===== src/rtl/inertial_pkg.sv =====
// Shared types and constants for the inertial sensor interface: FSM states,
// sensor configuration words and the read addresses polled on each interrupt.
package inertial_pkg;

  localparam int CMD_W = 16;

  typedef enum logic [3:0] {
    ST_INIT_WAIT,
    ST_CFG0,
    ST_CFG1,
    ST_CFG2,
    ST_CFG3,
    ST_IDLE,
    ST_RD_PL,
    ST_RD_PH,
    ST_RD_AL,
    ST_RD_AH
  } state_t;

  localparam logic [CMD_W-1:0] CFG_INT_EN = 16'h0D02;  // data-ready interrupt enable
  localparam logic [CMD_W-1:0] CFG_ACCEL  = 16'h1053;  // accel 208Hz, +/-2g
  localparam logic [CMD_W-1:0] CFG_GYRO   = 16'h1150;  // gyro 208Hz, 250dps
  localparam logic [CMD_W-1:0] CFG_ROUND  = 16'h1460;  // rounding enable

  localparam logic [6:0] ADDR_PTCH_L = 7'h22;
  localparam logic [6:0] ADDR_PTCH_H = 7'h23;
  localparam logic [6:0] ADDR_AZ_L   = 7'h2C;
  localparam logic [6:0] ADDR_AZ_H   = 7'h2D;

  function automatic logic [CMD_W-1:0] rd_cmd(input logic [6:0] addr);
    return {1'b1, addr, 8'h00};
  endfunction

  // Command word a state sends when it issues its transaction.
  function automatic logic [CMD_W-1:0] state_cmd(input state_t s);
    case (s)
      ST_CFG0:  return CFG_INT_EN;
      ST_CFG1:  return CFG_ACCEL;
      ST_CFG2:  return CFG_GYRO;
      ST_CFG3:  return CFG_ROUND;
      ST_RD_PL: return rd_cmd(ADDR_PTCH_L);
      ST_RD_PH: return rd_cmd(ADDR_PTCH_H);
      ST_RD_AL: return rd_cmd(ADDR_AZ_L);
      ST_RD_AH: return rd_cmd(ADDR_AZ_H);
      default:  return '0;
    endcase
  endfunction

endpackage


===== src/rtl/spi_mnrch.sv =====
// SPI mode-3 master: one 16-bit full-duplex transaction per wrt, SCLK divided
// from clk by 2^SCLK_DIV_W, MSB first, done pulses as SS_n returns high.
module spi_mnrch
  import inertial_pkg::*;
#(
  parameter int SCLK_DIV_W = 5
) (
  input  logic             clk,
  input  logic             rst,
  input  logic             wrt,
  input  logic [CMD_W-1:0] cmd,
  output logic             done,
  output logic [CMD_W-1:0] rd_data,
  output logic             SS_n,
  output logic             SCLK,
  output logic             MOSI,
  input  logic             MISO
);

  localparam int BIT_W = $clog2(CMD_W + 1);
  // Idle value keeps SCLK high and gives a quarter-period front porch.
  localparam logic [SCLK_DIV_W-1:0] DIV_IDLE = {2'b11, {(SCLK_DIV_W-2){1'b0}}};
  localparam logic [SCLK_DIV_W-1:0] DIV_RISE = {1'b0, {(SCLK_DIV_W-1){1'b1}}};
  localparam logic [SCLK_DIV_W-1:0] DIV_FALL = '1;
  localparam logic [BIT_W-1:0]      LAST_BIT = BIT_W'(CMD_W);

  logic                  busy_q, busy_d;
  logic                  ss_n_q, ss_n_d;
  logic                  done_q, done_d;
  logic                  miso_smpl_q, miso_smpl_d;
  logic [SCLK_DIV_W-1:0] div_q, div_d;
  logic [CMD_W-1:0]      shft_q, shft_d;
  logic [BIT_W-1:0]      bit_cnt_q, bit_cnt_d;

  always_comb begin
    // NOTE: every _d gets its hold value first, so no path leaves it unassigned
    // and no latch is inferred; done_d defaults low so it can only pulse.
    busy_d      = busy_q;
    ss_n_d      = ss_n_q;
    done_d      = 1'b0;
    miso_smpl_d = miso_smpl_q;
    div_d       = div_q;
    shft_d      = shft_q;
    bit_cnt_d   = bit_cnt_q;
    if (!busy_q) begin
      if (wrt) begin
        busy_d    = 1'b1;
        ss_n_d    = 1'b0;
        div_d     = DIV_IDLE;
        shft_d    = cmd;
        bit_cnt_d = '0;
      end
    end else begin
      div_d = div_q + SCLK_DIV_W'(1);
      if (div_q == DIV_RISE) begin
        miso_smpl_d = MISO;
        bit_cnt_d   = bit_cnt_q + BIT_W'(1);
      end else if (div_q == DIV_FALL && bit_cnt_q != '0) begin
        // The first fall has no sampled bit behind it, so nothing shifts.
        shft_d = {shft_q[CMD_W-2:0], miso_smpl_q};
        if (bit_cnt_q == LAST_BIT) begin
          busy_d = 1'b0;
          ss_n_d = 1'b1;
          done_d = 1'b1;
          div_d  = DIV_IDLE;
        end
      end
    end
  end

  always_ff @(posedge clk) begin
    // NOTE: sequential state uses non-blocking assignments so every flop
    // samples the pre-edge value regardless of statement order.
    if (rst) begin
      busy_q      <= 1'b0;
      ss_n_q      <= 1'b1;
      done_q      <= 1'b0;
      miso_smpl_q <= 1'b0;
      div_q       <= DIV_IDLE;
      shft_q      <= '0;
      bit_cnt_q   <= '0;
    end else begin
      busy_q      <= busy_d;
      ss_n_q      <= ss_n_d;
      done_q      <= done_d;
      miso_smpl_q <= miso_smpl_d;
      div_q       <= div_d;
      shft_q      <= shft_d;
      bit_cnt_q   <= bit_cnt_d;
    end
  end

  assign done    = done_q;
  assign rd_data = shft_q;
  assign SS_n    = ss_n_q;
  assign SCLK    = div_q[SCLK_DIV_W-1];
  assign MOSI    = shft_q[CMD_W-1] & ~ss_n_q;

endmodule


===== src/rtl/inertial_intf.sv =====
// Inertial sensor front end: configures the sensor after power-up, then on
// each data-ready interrupt reads pitch rate and Z accel and strobes vld.
module inertial_intf
  import inertial_pkg::*;
#(
  parameter int INIT_WAIT  = 65536,
  parameter int SCLK_DIV_W = 5
) (
  input  logic        clk,
  input  logic        rst,
  input  logic        INT,
  input  logic        MISO,
  output logic        SS_n,
  output logic        SCLK,
  output logic        MOSI,
  output logic        vld,
  output logic [15:0] ptch_rt,
  output logic [15:0] AZ
);

  localparam int TMR_W = (INIT_WAIT > 1) ? $clog2(INIT_WAIT) : 1;

  state_t           state_q, state_d;
  logic [TMR_W-1:0] tmr_q, tmr_d;
  logic             int_ff1_q, int_ff2_q, int_ff3_q;
  logic [7:0]       ptch_low_q, ptch_low_d;
  logic [7:0]       az_low_q, az_low_d;
  logic [15:0]      ptch_rt_q, ptch_rt_d;
  logic [15:0]      az_q, az_d;
  logic             vld_q, vld_d;
  logic             wrt_q, wrt_d;

  logic             done;
  logic [CMD_W-1:0] rd_data;
  logic             int_rise;
  logic             unused_rd_hi;

  assign int_rise     = int_ff2_q & ~int_ff3_q;
  assign unused_rd_hi = ^rd_data[CMD_W-1:8];  // response high byte carries no data

  spi_mnrch #(.SCLK_DIV_W(SCLK_DIV_W)) u_spi (
    .clk     (clk),
    .rst     (rst),
    .wrt     (wrt_q),
    .cmd     (state_cmd(state_q)),
    .done    (done),
    .rd_data (rd_data),
    .SS_n    (SS_n),
    .SCLK    (SCLK),
    .MOSI    (MOSI),
    .MISO    (MISO)
  );

  always_comb begin
    state_d    = state_q;
    tmr_d      = tmr_q;
    ptch_low_d = ptch_low_q;
    az_low_d   = az_low_q;
    ptch_rt_d  = ptch_rt_q;
    az_d       = az_q;
    vld_d      = 1'b0;
    wrt_d      = 1'b0;
    case (state_q)
      ST_INIT_WAIT:
        if (tmr_q == TMR_W'(INIT_WAIT - 1)) begin
          state_d = ST_CFG0;
          wrt_d   = 1'b1;
        end else begin
          tmr_d = tmr_q + TMR_W'(1);
        end
      ST_CFG0: if (done) begin state_d = ST_CFG1; wrt_d = 1'b1; end
      ST_CFG1: if (done) begin state_d = ST_CFG2; wrt_d = 1'b1; end
      ST_CFG2: if (done) begin state_d = ST_CFG3; wrt_d = 1'b1; end
      ST_CFG3: if (done) state_d = ST_IDLE;
      // Interrupt edges outside IDLE are dropped, never queued.
      ST_IDLE: if (int_rise) begin state_d = ST_RD_PL; wrt_d = 1'b1; end
      ST_RD_PL:
        if (done) begin
          ptch_low_d = rd_data[7:0];
          state_d    = ST_RD_PH;
          wrt_d      = 1'b1;
        end
      ST_RD_PH:
        if (done) begin
          ptch_rt_d = {rd_data[7:0], ptch_low_q};
          state_d   = ST_RD_AL;
          wrt_d     = 1'b1;
        end
      ST_RD_AL:
        if (done) begin
          az_low_d = rd_data[7:0];
          state_d  = ST_RD_AH;
          wrt_d    = 1'b1;
        end
      ST_RD_AH:
        if (done) begin
          az_d    = {rd_data[7:0], az_low_q};
          vld_d   = 1'b1;
          state_d = ST_IDLE;
        end
      default: state_d = ST_INIT_WAIT;
    endcase
  end

  always_ff @(posedge clk) begin
    if (rst) begin
      state_q    <= ST_INIT_WAIT;
      tmr_q      <= '0;
      int_ff1_q  <= 1'b0;
      int_ff2_q  <= 1'b0;
      int_ff3_q  <= 1'b0;
      ptch_low_q <= '0;
      az_low_q   <= '0;
      ptch_rt_q  <= '0;
      az_q       <= '0;
      vld_q      <= 1'b0;
      wrt_q      <= 1'b0;
    end else begin
      state_q    <= state_d;
      tmr_q      <= tmr_d;
      int_ff1_q  <= INT;
      int_ff2_q  <= int_ff1_q;
      int_ff3_q  <= int_ff2_q;
      ptch_low_q <= ptch_low_d;
      az_low_q   <= az_low_d;
      ptch_rt_q  <= ptch_rt_d;
      az_q       <= az_d;
      vld_q      <= vld_d;
      wrt_q      <= wrt_d;
    end
  end

  assign vld     = vld_q;
  assign ptch_rt = ptch_rt_q;
  assign AZ      = az_q;

endmodule


===== config.mk =====
export PLATFORM = ihp-sg13g2
export DESIGN_NAME = inertial_intf
export DESIGN_NICKNAME = d
export VERILOG_FILES = /design/src/rtl/inertial_pkg.sv /design/src/rtl/spi_mnrch.sv /design/src/rtl/inertial_intf.sv
export SDC_FILE = /design/constraint.sdc
export NUM_CORES = 1
export LEC_CHECK = 0
export BUFFER_PORTS_ARGS = -buffer_cell sg13g2_buf_2
export CAP_MARGIN = 25
export CORE_UTILIZATION = 45
export DETAILED_ROUTE_END_ITERATION = 10
export SYNTH_ARGS = -nofsm -noshare
export SYNTH_HDL_FRONTEND = slang
export SYNTH_SLANG_ARGS = --single-unit

===== constraint.sdc =====
create_clock -name clk -period 1.71 [get_ports clk]
set_input_delay 0.4275 -clock clk [delete_from_list [all_inputs] [get_ports clk]]
set_output_delay 0.4275 -clock clk [all_outputs]
set_load 0.02 [all_outputs]

==> PnR_summary.wiki, run 1 <==
{| class="wikitable"
! Metric !! Value
|-
| Outcome || finished, violations left
|-
| Failing checks || max-fanout violations
|-
| Share of the synthesized area in compound gates (AO/OA/AOI/OAI) || 9.28%
|-
| Combinational family with the most area after synthesis || simple AND/OR/NAND/NOR gates
|-
| Vias in the first global route || 4314
|-
| Die outline height || 183 um
|-
| Fraction of synthesized cell area in xor and xnor cells || 2.05%
|-
| CTS HTree Levels || 5
|-
| Final HPWL DP || 11700 um
|-
| WL final || 16200 um
|-
| Cell type with the highest aggregate area in the netlist || sg13g2_dfrbpq_1
|-
| Hold Worst Slack || 223 ps
|-
| Resized Gates After CTS || 0
|-
| Placeable core region || 21200 sq um
|-
| Number of distinct library cells after synthesis || 32
|-
| Number of antenna violations at the first check in global routing || 0
|-
| Clock Root Buffer || sg13g2_buf_8
|-
| Slew @ Worst Pin || 375 ps
|-
| Count of buffers from port buffering || 39
|-
| Tightest Hold Check Type || input port to flop
|-
| Sort of element at the end of the critical path || flop
|-
| Violation count after the first detailed-route iteration || 237
|-
| Share of the yosys chip area belonging to registers || 55.9%
|-
| Count of final setup violators || 0
|-
| Number of tapcells || 0
|-
| Required time at the endpoint of the critical path || 1960 ps
|-
| Largest cells by area after synthesis || sg13g2_dfrbpq_1 (56%), sg13g2_nand2_1 (8.2%), sg13g2_a21oi_1 (6.9%)
|-
| Count of buffers added by post-CTS timing repair for setup || 0
|-
| Clock insertion delay at the later pin of the skew report || 370 ps
|-
| Gpl congestion || 0.481
|-
| Metal2 Routed Length || 9310 um
|-
| Timing-limited maximum frequency || 713 MHz
|-
| Max clock buf depth || 3
|-
| Share of cell area taken by muxes after synthesis || 3.48%
|-
| Layout Cell Area excl Fill || 12600 sq um
|-
| Critical path type || flop to flop
|-
| Sum of Metal3 wire segment lengths after detailed routing || 6560 um
|-
| Number of vias per cell after detailed routing || 5.33
|-
| Cts-stage hold buffer count || 0
|-
| Global router's overall resource usage || 6.90%
|-
| Clk pin slew, worst setup/hold paths || 20 ps
|-
| Cell Rows || 38
|-
| Area share of the largest cell type after synthesis || 55.9%
|-
| Metal4 WL post-DR || 314 um
|-
| Global-route wire length before repair || 26800 um
|-
| Main synth FF type || sg13g2_dfrbpq_1
|-
| Antenna Nets Post-Route || 0
|-
| Total via count after detailed routing || 4256
|-
| Final routed wire length divided by cell count || 20.3 um
|-
| Clk sink count || 113
|-
| Maximum vdd ir drop || 11000 uV
|-
| Total congestion overflow || 0
|-
| Synthesized-area fraction occupied by and/or/nand/nor cells || 24.3%
|-
| Most common cell in the netlist || sg13g2_dfrbpq_1
|-
| Number of antenna repair diodes || 0
|-
| TritonCTS clock tree || done
|-
| Effective utilization at floorplan || 46.6%
|-
| Total of flip-flops plus latches after synthesis || 113
|-
| P&R area growth vs syn || 26.9%
|-
| Yosys warnings || 1
|-
| Final slew viol count || 0
|-
| Highest routed metal layer || Metal4
|-
| Syn Area/Cell || 17.0 sq um
|-
| Floorplan die area || 33600 sq um
|-
| I/O pin count || 40
|-
| Post-route minimum period || 1400 ps
|-
| Total negative slack for setup checks || 0 ps
|-
| Length of the first detailed-routing pass in iterations || 6
|-
| Maximum number of pins on one net before global-route repair || 17
|-
| Slew margin rel. || 85.0%
|-
| Final count of hold timing violations || 0
|-
| Post-synthesis instance area || 9900 sq um
|-
| Arrival time at the worst endpoint || 1650 ps
|-
| Peak fanout along the critical path || 8
|-
| Final period util || 82.0%
|-
| Placed cell areas || 11000 sq um
|-
| Worst clock skew || 6.87 ps
|-
| Residual DRC count || 0
|-
| Die Wd || 183 um
|-
| Top cells by instance count after synthesis || sg13g2_dfrbpq_1 (113), sg13g2_nand2_1 (112), sg13g2_a21oi_1 (75), sg13g2_nor2_1 (45), sg13g2_buf_1 (29)
|-
| Cell count after synthesis || 583
|-
| RSZ-0062 raised after global routing || false
|-
| Clock buffer count from CTS || 49
|-
| Leakage power figure || 0.606 uW
|-
| Power density over the cells || 600 nW/um^2
|-
| Maximum capacitance violations || 0
|-
| Net count of the finished layout || 789
|-
| Pins over their fanout limit || 1
|-
| Worst setup SP type || flop
|-
| Share of layout cells above drive strength 1 || 12.3%
|}
## placed cells by master, fill, tap and decap left out
| cell type | netlist | layout |
|---|---|---|
| sg13g2_dfrbpq_1 | 113 | 113 |
| sg13g2_tiehi | 1 | 113 |
| sg13g2_nand2_1 | 112 | 112 |
| sg13g2_a21oi_1 | 75 | 75 |
| sg13g2_nor2_1 | 45 | 45 |
| sg13g2_buf_1 | 29 | 43 |
| sg13g2_buf_2 | 7 | 40 |
| sg13g2_buf_8 | 2 | 33 |
| sg13g2_inv_1 | 14 | 29 |
| sg13g2_nor3_1 | 26 | 26 |
| sg13g2_and2_1 | 21 | 21 |
| sg13g2_mux2_1 | 19 | 19 |
| sg13g2_nand2b_1 | 17 | 17 |
| sg13g2_buf_16 | 0 | 16 |
| sg13g2_nand3_1 | 13 | 13 |
| sg13g2_nor2b_1 | 13 | 13 |
| sg13g2_o21ai_1 | 11 | 11 |
| sg13g2_xnor2_1 | 11 | 11 |
| sg13g2_or2_1 | 6 | 6 |
| sg13g2_nand4_1 | 6 | 6 |
| sg13g2_and3_1 | 6 | 6 |
| sg13g2_a221oi_1 | 6 | 6 |
| sg13g2_a21o_1 | 4 | 4 |
| sg13g2_nor4_2 | 3 | 3 |
| sg13g2_nor4_1 | 3 | 3 |
| sg13g2_nor3_2 | 3 | 3 |
| sg13g2_xor2_1 | 3 | 3 |
| sg13g2_or4_1 | 2 | 2 |
| sg13g2_nor2_2 | 2 | 2 |
| sg13g2_and4_1 | 2 | 2 |
| sg13g2_nor2b_2 | 1 | 1 |
| sg13g2_nand3b_1 | 1 | 1 |
## critical path: stages, from the launching register on
cell	delay (ps)
sg13g2_dfrbpq_1	220
sg13g2_nand3_1	240
sg13g2_nor2_2	150
sg13g2_a21o_1	200
sg13g2_buf_1	210
sg13g2_mux2_1	200
sg13g2_and2_1	70
## through the flow
stage               utilization (%)  cells  total power, uW  worst slack [ps]
global placement               51.7    734             3680               312
CTS                            59.2    798             7580               317
floorplan                         -    695             3660               516
global route                   59.2    798             7760               161
finish                         59.2    798             7540               308
detailed placement             51.7    734             3680               318
## kinds of logic (layout without fill, tap and decap cells)
kind of cell / count (synthesis) / in the layout
AO/OA/AOI/OAI: 96 / 96
XOR/XNOR: 14 / 14
buffers and inverters: 58 / 161
flip-flops: 113 / 113
multiplexers: 19 / 19
other: 1 / 113
AND/OR/NAND/NOR: 282 / 282
## final timing paths
path / startpoint / endpoint / slack, ps / cells past startpoint
worst max-delay path: u_spi.div_q[1]$_SDFFE_PP0P_ / u_spi.rd_data[1]$_SDFFE_PP0P_ / 310 / 6
worst min-delay path: INT / int_ff1_q$_SDFF_PP0_ / 220 / 2
worst min register to register: int_ff1_q$_SDFF_PP0_ / int_ff2_q$_SDFF_PP0_ / 260 / 1
worst max register to register: u_spi.div_q[1]$_SDFFE_PP0P_ / u_spi.rd_data[1]$_SDFFE_PP0P_ / 310 / 6
## sequential cells by signal (all words and copies together) (netlist names)
signal / count
AZ: 16
az_low_q: 8
int_ff1_q: 1
int_ff2_q: 1
int_ff3_q: 1
ptch_low_q: 8
ptch_rt: 16
state_q: 4
tmr_q: 16
u_spi.SS_n: 1
u_spi.bit_cnt_q: 5
u_spi.busy_q: 1
u_spi.cmd: 10
u_spi.div_q: 5
u_spi.done: 1
u_spi.miso_smpl_q: 1
u_spi.rd_data: 16
vld: 1
wrt_q: 1
## per-layer routing
| metal | up-vias | GRT usage, % |
|---|---|---|
| Metal1 | 2347 | - |
| Metal2 | 1852 | 18.1 |
| Metal3 | 57 | 10.3 |
| Metal4 | 0 | 0.107 |
| Metal5 | - | 0 |
## layout make-up
cell class | instances | area [sq um]
Sequential cell | 113 | 5540
Timing Repair Buffer | 83 | 675
Tie cell | 113 | 820
Fill cell | 1166 | 8670
Inverter | 14 | 76.2
Clock inverter | 15 | 81.6
Clock buffer | 49 | 1500
Multi-Input combinational cell | 411 | 3870
## report_power, final
part | internal (uW) | total, uW | switching [uW]
clock | 2790 | 3880 | 1080
combinational | 14.9 | 73.0 | 58.1
sequential | 3580 | 3590 | 4.37
total | 6390 | 7540 | 1150
No activity file was read; power rests on OpenSTA's default activity.
==> run 2, diff against run 1 <==
ABC_AREA = 1   (was not set)
clock period = 1.3 ns   (was 1.71 ns; I/O delays follow)
==> run 2 against run 1 <==
Against the previous run:
- the flow finishes with violations (max-fanout violations, negative setup slack)
- global-route usage grew 0.083 points
- sequential share of layout area is 0.48 points lower
- area after synthesis is 4.7% lower
- die area decreased by 3.8%
- clock skew is 6.2 ps higher
- critical path type unchanged
==> PnR_summary.wiki, run 2 <==
{| class="wikitable"
! Metric !! Value
|-
| Post-synthesis instance area || 9440 sq um (-4.7%)
|-
| Global-route wire length before repair || 26100 um (-2.8%)
|-
| Power share of the sequential group || 44.7% (-2.9 points)
|-
| TritonCTS clock tree || done
|-
| Outcome || finished, violations left
|-
| Number of inserted filler cells in the final layout || 1037 (-11%)
|-
| Worst-case setup margin in the final layout || -42.7 ps (-351 ps)
|-
| Highest-count cells in the layout ignoring fill and taps || sg13g2_tiehi (113), sg13g2_dfrbpq_1 (101), sg13g2_inv_1 (95)
|-
| CTS HTree Levels || 5 (unchanged)
|-
| Residual DRC count || 0 (unchanged)
|-
| Clock Root Buffer || sg13g2_buf_8
|-
| I/O pin count || 40 (unchanged)
|-
| Slew @ Worst Pin || 226 ps (-149 ps)
|-
| Clk sink count || 113 (unchanged)
|-
| Leakage power figure || 0.547 uW (-9.7%)
|-
| P&R area growth vs syn || 35.1%
|-
| Combinational cell fraction of total power || 10.0% (+9.0 points)
|-
| Placeable core region || 20200 sq um (-4.8%)
|-
| Maximum number of pins on one net before global-route repair || 17 (unchanged)
|-
| Peak fanout along the critical path || 6 (-2)
|-
| Number of vias per cell after detailed routing || 5.20 (-2.5%)
|-
| Share of layout cells above drive strength 1 || 19.3% (+7.0 points)
|-
| Final HPWL DP || 11600 um (-1.2%)
|-
| Largest cells by area after synthesis || sg13g2_dfrbpq_1 (59%), sg13g2_a21oi_1 (8.9%), sg13g2_o21ai_1 (6.8%)
|-
| Final count of hold timing violations || 0 (unchanged)
|-
| Pins over their fanout limit || 1 (unchanged)
|-
| Most common cell in the netlist || sg13g2_dfrbpq_1
|-
| Yosys warnings || 1 (unchanged)
|-
| Slew margin rel. || 91.0% (+5.9 points)
|-
| Sum of Metal3 wire segment lengths after detailed routing || 6910 um (+5.3%)
|-
| Fraction of synthesized cell area in xor and xnor cells || 0.308% (-1.7 points)
|-
| Worst setup SP type || flop
|-
| Clk pin slew, worst setup/hold paths || 20 ps (about the same)
|-
| RSZ-0062 raised after global routing || true
|-
| Power density over the cells || 883 nW/um^2 (+47%)
|-
| Combined buffer and inverter count along the critical path || 3 (+2)
|-
| Global router's overall resource usage || 6.98% (+0.083 points)
|-
| Top cells by instance count after synthesis || sg13g2_dfrbpq_1 (113), sg13g2_a21oi_1 (93), sg13g2_inv_1 (81), sg13g2_o21ai_1 (71), sg13g2_nor2_1 (41)
|-
| Timing-limited maximum frequency || 745 MHz (+4.4%)
|-
| Cell-internal power || 9120 uW (+43%)
|-
| Worst slack after detailed placement || -50.0 ps (-368 ps)
|-
| Cell type with the highest aggregate area in the netlist || sg13g2_dfrbpq_1
|-
| Most common cell after layout, fill and taps aside || sg13g2_tiehi
|-
| Final period util || 103% (+21 points)
|-
| Total via count after detailed routing || 4447 (+4.5%)
|-
| Clock insertion delay at the later pin of the skew report || 360 ps (about the same)
|-
| WL final || 16900 um (+4.1%)
|-
| Main synth FF type || sg13g2_dfrbpq_1
|-
| Net Sw Frac || 19.0% (+3.8 points)
|-
| Metal4 WL post-DR || 417 um (+33%)
|-
| Number of distinct library cells after synthesis || 30 (-6.3%)
|-
| Post-layout utilization of the core || 63.1% (+3.9 points)
|-
| Final routed wire length divided by cell count || 19.7 um (-2.8%)
|-
| Delay of the slowest cell on the worst path || 230 ps (about the same)
|-
| Length of the first detailed-routing pass in iterations || 4 (-2)
|-
| Die Wd || 180 um (-1.9%)
|-
| Cell Rows || 37 (-2.6%)
|-
| Highest-delay cell along the critical path || sg13g2_dfrbpq_2
|-
| Die outline height || 180 um (-1.9%)
|-
| Critical path type || flop to flop
|-
| Effective utilization at floorplan || 46.7% (+0.092 points)
|-
| Maximum capacitance violations || 0 (unchanged)
|-
| Metal2 Routed Length || 9530 um (+2.3%)
|-
| Placed cell areas || 10900 sq um (-0.91%)
|-
| Clock buffer count from CTS || 49 (unchanged)
|-
| Net count of the finished layout || 846 (+7.2%)
|-
| Number of antenna repair diodes || 0 (unchanged)
|-
| Count of final setup violators || 7 (+7)
|-
| Share of the yosys chip area belonging to registers || 58.7% (+2.7 points)
|-
| Synthesized-area fraction occupied by and/or/nand/nor cells || 16.4% (-7.9 points)
|-
| Layout Cell Area excl Fill || 12700 sq um (+1.5%)
|-
| Final slew viol count || 0 (unchanged)
|-
| Number of tapcells || 0 (unchanged)
|-
| Total congestion overflow || 0 (unchanged)
|-
| Switch Pwr || 2140 uW (+87%)
|-
| Cell Chain, Critical Path || inv_8 -> nor2_2 -> nand3_1 -> nor2_1 -> a21oi_2 -> nand2_2 -> a21oi_1 -> o21ai_1 -> buf_2 -> buf_1 -> nand3_1
|-
| Violation count after the first detailed-route iteration || 212 (-11%)
|-
| Tightest Hold Check Type || input port to flop
|-
| Syn Area/Cell || 16.3 sq um (-4.2%)
|-
| Total of flip-flops plus latches after synthesis || 113 (unchanged)
|-
| Most common cell type on the critical path || sg13g2_nand3_1
|-
| Combinational family with the most area after synthesis || simple AND/OR/NAND/NOR gates
|-
| Worst clock skew || 13.1 ps (+6.23 ps)
|-
| Vias in the first global route || 4344 (+0.70%)
|-
| Required time at the endpoint of the critical path || 1530 ps (-430 ps)
|-
| Crit path max-delay family || simple AND/OR/NAND/NOR gates
|-
| Gpl congestion || 0.468 (-2.7%)
|-
| Max clock buf depth || 3 (unchanged)
|-
| Failing checks || max-fanout violations, negative setup slack
|-
| Clock power frac || 45.3% (-6.1 points)
|-
| Antenna Nets Post-Route || 0 (unchanged)
|-
| Floorplan die area || 32300 sq um (-3.8%)
|-
| Arrival time at the worst endpoint || 1570 ps (-80 ps)
|-
| Number of antenna violations at the first check in global routing || 0 (unchanged)
|-
| Post-route minimum period || 1340 ps (-59.1 ps)
|-
| Count of buffers from port buffering || 39 (unchanged)
|-
| Maximum vdd ir drop || 20300 uV (+84%)
|-
| Share of the synthesized area in compound gates (AO/OA/AOI/OAI) || 16.2% (+6.9 points)
|-
| Share of cell area taken by muxes after synthesis || 0% (-3.5 points)
|-
| Total power || 11300 uW (+49%)
|-
| Sort of element at the end of the critical path || flop
|-
| Cell count after synthesis || 580 (-0.51%)
|-
| Area share of the largest cell type after synthesis || 58.7% (+2.7 points)
|}
## run 2: final timing paths
| kind | startpoint | end | slack [ps] | cells past startpoint |
|---|---|---|---|---|
| worst max-delay path | state_q[2]$_SDFFE_PP0P_ | u_spi.cmd[10]$_DFF_P_ | -40 | 11 |
| worst min-delay path | INT | int_ff1_q$_SDFF_PP0_ | 120 | 2 |
| worst max register to register | state_q[2]$_SDFFE_PP0P_ | u_spi.cmd[10]$_DFF_P_ | -40 | 11 |
| worst min register to register | int_ff1_q$_SDFF_PP0_ | int_ff2_q$_SDFF_PP0_ | 260 | 1 |
## run 2: layout make-up
class | instances | area [sq um] | share of cell area (%)
clock buffer | 49 | 1500 | 11.8
clock inverter | 15 | 81.6 | 0.640
inverter | 85 | 486 | 3.81
multi-input combinational | 344 | 3170 | 24.9
sequential | 113 | 5560 | 43.6
tie | 113 | 820 | 6.43
timing repair buffer | 136 | 1130 | 8.85
## run 2: repair_timing
item	CTS	global route
pin swaps	2	21
hold buffers	0	0
endpoints found under the setup margin	8	35
setup buffers	4	20
gates resized for setup	6	32
## run 2: stage by stage
stage / std cells / hold WS (ps) / TNS [ps]
3_3_place_gp: 767 / 248 / 0
4_1_cts: 836 / 98.1 / 0
2_1_floorplan: 692 / 246 / 0
6_report: 855 / 117 / -141
3_5_place_dp: 768 / 250 / -165
5_1_grt: 855 / 88.8 / -1460
## run 2: routing by layer
layer / global-route usage, % / vias to the layer above / part of all wire, %
Metal3: 10.2 / 84 / 41
Metal2: 18.5 / 1959 / 57
Metal4: 0.126 / 0 / 2.5
Metal5: 0 / - / 0
Metal1: - / 2404 / -
## run 2: cells by family after synthesis
group	Yosys count
buffers and inverters	122
XOR/XNOR	2
AND/OR/NAND/NOR	175
other	1
flip-flops	113
AO/OA/AOI/OAI	167
## run 2: power groups by stage
stage | registers [uW] | logic [uW] | clock network [uW]
after floorplan | 5050 | 679 | 0
after global placement | 5050 | 871 | 0
after detailed placement | 5060 | 899 | 0
after CTS | 5030 | 937 | 5140
after global routing | 5040 | 1240 | 5340
final | 5030 | 1130 | 5100
==> run 3, diff against run 2 <==
CORE_UTILIZATION = 55   (was 45)
PLACE_DENSITY = 0.77   (was not set)
==> run 3 against run 2 <==
Against the previous run:
- the run still ends with max-fanout violations, negative setup slack unresolved
- combinational power decreased by 13%
- critical endpoint unchanged
- clock power decreased by 42%
- final area decreased by 5.6%
- clock-buffer cell count unchanged
- critical path type unchanged
==> PnR_summary.wiki, run 3 (synthesis gave the netlist of run 2 again) <==
{| class="wikitable"
! Metric !! Value
|-
| Outcome || finished, violations left
|-
| Failing checks || max-fanout violations, negative setup slack
|-
| Die outline height || 166 um (-7.7%)
|-
| Clock insertion delay at the later pin of the skew report || 420 ps (+60 ps)
|-
| Number of antenna violations at the first check in global routing || 0 (unchanged)
|-
| Global router's overall resource usage || 8.10% (+1.1 points)
|-
| P&R area growth vs syn || 27.5%
|-
| Max clock buf depth || 3 (unchanged)
|-
| Floorplan die area || 27600 sq um (-15%)
|-
| WL final || 16400 um (-2.7%)
|-
| Final count of hold timing violations || 0 (unchanged)
|-
| Final slew viol count || 0 (unchanged)
|-
| Arrival time at the worst endpoint || 1660 ps (+90 ps)
|-
| Non-filler cells, final || 842 (-1.5%)
|-
| Global-route wire length before repair || 26300 um (+0.94%)
|-
| Worst clock skew || 9.91 ps (-3.19 ps)
|-
| Placed cell areas || 10800 sq um (-0.55%)
|-
| Slew @ Worst Pin || 256 ps (+30.0 ps)
|-
| Post-route minimum period || 1370 ps (+25.5 ps)
|-
| Worst reg-to-reg path cell count || 12 (+1)
|-
| Net count of the finished layout || 833 (-1.5%)
|-
| CTS HTree Levels || 5 (unchanged)
|-
| Most common cell after layout, fill and taps aside || sg13g2_tiehi
|-
| Maximum vdd ir drop || 8190 uV (-60%)
|-
| Total power || 8940 uW (-21%)
|-
| Share of layout cells above drive strength 1 || 18.8% (-0.53 points)
|-
| Pins over their fanout limit || 1 (unchanged)
|-
| Number of tapcells || 0 (unchanged)
|-
| Peak fanout along the critical path || 8 (+2)
|-
| Critical path type || flop to flop
|-
| Clock Root Buffer || sg13g2_buf_4
|-
| Final period util || 105% (+2.0 points)
|-
| Layout Cell Area excl Fill || 12000 sq um (-5.6%)
|-
| TritonCTS clock tree || done
|-
| Number of antenna repair diodes || 0 (unchanged)
|-
| Metal4 usage || 0.279% (+0.15 points)
|-
| Clk sink count || 113 (unchanged)
|-
| I/O pin count || 40 (unchanged)
|-
| Vias in the first global route || 4293 (-1.2%)
|-
| Gpl congestion || 0.486 (+3.7%)
|-
| Total via count after detailed routing || 4405 (-0.94%)
|-
| Number of placed cells counting well taps || 753 (-2.0%)
|-
| Length of the first detailed-routing pass in iterations || 5 (+1)
|-
| Residual DRC count || 0 (unchanged)
|-
| Count of final setup violators || 8 (+1)
|-
| Number of inserted filler cells in the final layout || 765 (-26%)
|-
| Maximum capacitance violations || 0 (unchanged)
|-
| Total congestion overflow || 0 (unchanged)
|-
| Number of vias per cell after detailed routing || 5.23 (+0.58%)
|-
| Slew margin rel. || 89.8% (-1.2 points)
|-
| Maximum number of pins on one net before global-route repair || 17 (unchanged)
|-
| Required time at the endpoint of the critical path || 1600 ps (+70 ps)
|-
| Timing-limited maximum frequency || 731 MHz (-1.9%)
|-
| Effective utilization at floorplan || 56.2% (+9.5 points)
|-
| Worst setup SP type || flop
|-
| Power density over the cells || 743 nW/um^2 (-16%)
|-
| Cell Rows || 34 (-8.1%)
|-
| Sort of element at the end of the critical path || flop
|-
| Worst slack after detailed placement || -77.6 ps (-27.6 ps)
|-
| Violation count after the first detailed-route iteration || 296 (+40%)
|-
| Number of stages on the worst hold path || 2 (unchanged)
|-
| Most heavily used metal layer in global routing || Metal2
|-
| Placeable core region || 16800 sq um (-17%)
|-
| Cts-stage hold buffer count || 0 (unchanged)
|-
| Highest-count cells in the layout ignoring fill and taps || sg13g2_tiehi (113), sg13g2_dfrbpq_1 (102), sg13g2_inv_1 (96)
|-
| Worst-case setup margin in the final layout || -68.2 ps (-25.5 ps)
|-
| Antenna Nets Post-Route || 0 (unchanged)
|-
| Total negative slack for setup checks || -369 ps (-228 ps)
|-
| Final HPWL DP || 11400 um (-1.8%)
|-
| Die Wd || 166 um (-7.7%)
|-
| Count of buffers from port buffering || 39 (unchanged)
|-
| Clk pin slew, worst setup/hold paths || 40 ps (+20 ps)
|-
| Global-route Metal3 utilization || 11.1% (+0.92 points)
|-
| Tightest Hold Check Type || input port to flop
|-
| Final routed wire length divided by cell count || 19.5 um (-1.2%)
|-
| GR Metal2 Demand/Resource || 22.4% (+3.9 points)
|-
| Clock buffer count from CTS || 49 (unchanged)
|-
| Leakage power figure || 0.367 uW (-33%)
|-
| RSZ-0062 raised after global routing || true
|}
run 3: cell types whose count changed in the layout (fill, tap and decap cells not counted), sizes merged:
| cell | delta |
|---|---|
| buf | -13 |
run 3: routing by layer:
metal / wire length, um / vias to the layer above / share of wire [%]
Metal1: - / 2371 / -
Metal2: 9250 / 1911 / 56
Metal3: 6360 / 119 / 39
Metal4: 783 / 4 / 4.8
Metal5: 16 / - / 0.098
run 3: worst max-delay path, cell delays in order, from the launching register on:
cell and delay, ps:
sg13g2_dfrbpq_2 220, sg13g2_nor2_2 80, sg13g2_nand2_1 60, sg13g2_nand2_2 70, sg13g2_nor2_2 70, sg13g2_nand2_1 70, sg13g2_a21oi_2 100, sg13g2_nand2_2 120
sg13g2_nor2b_1 100, sg13g2_nor2_2 50, sg13g2_nand2_2 90, sg13g2_nand3_1 160, sg13g2_nand3_1 60
run 3: repair_timing:
item	4_1_cts	5_1_grt
pin swaps	3	14
endpoints found under the setup margin	12	42
resized for setup	5	22
hold endpoints to repair	0	0
setup buffers	12	15
run 3: area by class of cell:
type,instances,area [sq um],area share (%)
clock buffers,49,856,7.12
clock inverters,15,81.6,0.679
inverters,85,484,4.03
multi-input cells,344,3150,26.2
flip-flops and latches,113,5560,46.2
tie cells,113,820,6.82
repair buffers,123,1080,9.00
run 3: power breakdown:
group | internal [uW] | switching [uW]
combinational | 383 | 598
clock | 1860 | 1080
sequential | 4950 | 67.8
total | 7190 | 1750
run 3: path summary, 6_finish.rpt:
kind	from	to	slack, ps
setup / recovery	state_q[0]$_SDFFE_PP0P_	u_spi.cmd[10]$_DFF_P_	-70
hold / removal	rst	tmr_q[15]$_SDFFE_PP0P_	40
setup reg to reg	state_q[0]$_SDFFE_PP0P_	u_spi.cmd[10]$_DFF_P_	-70
hold reg to reg	int_ff1_q$_SDFF_PP0_	int_ff2_q$_SDFF_PP0_	260
run 3: per-stage QoR:
step	util [%]	hold slack [ps]
after floorplan	-	246
after global routing	71.7	14.7
after CTS	70.6	29.4
after detailed placement	64.5	256
final	71.7	41.3
after global placement	64.5	251
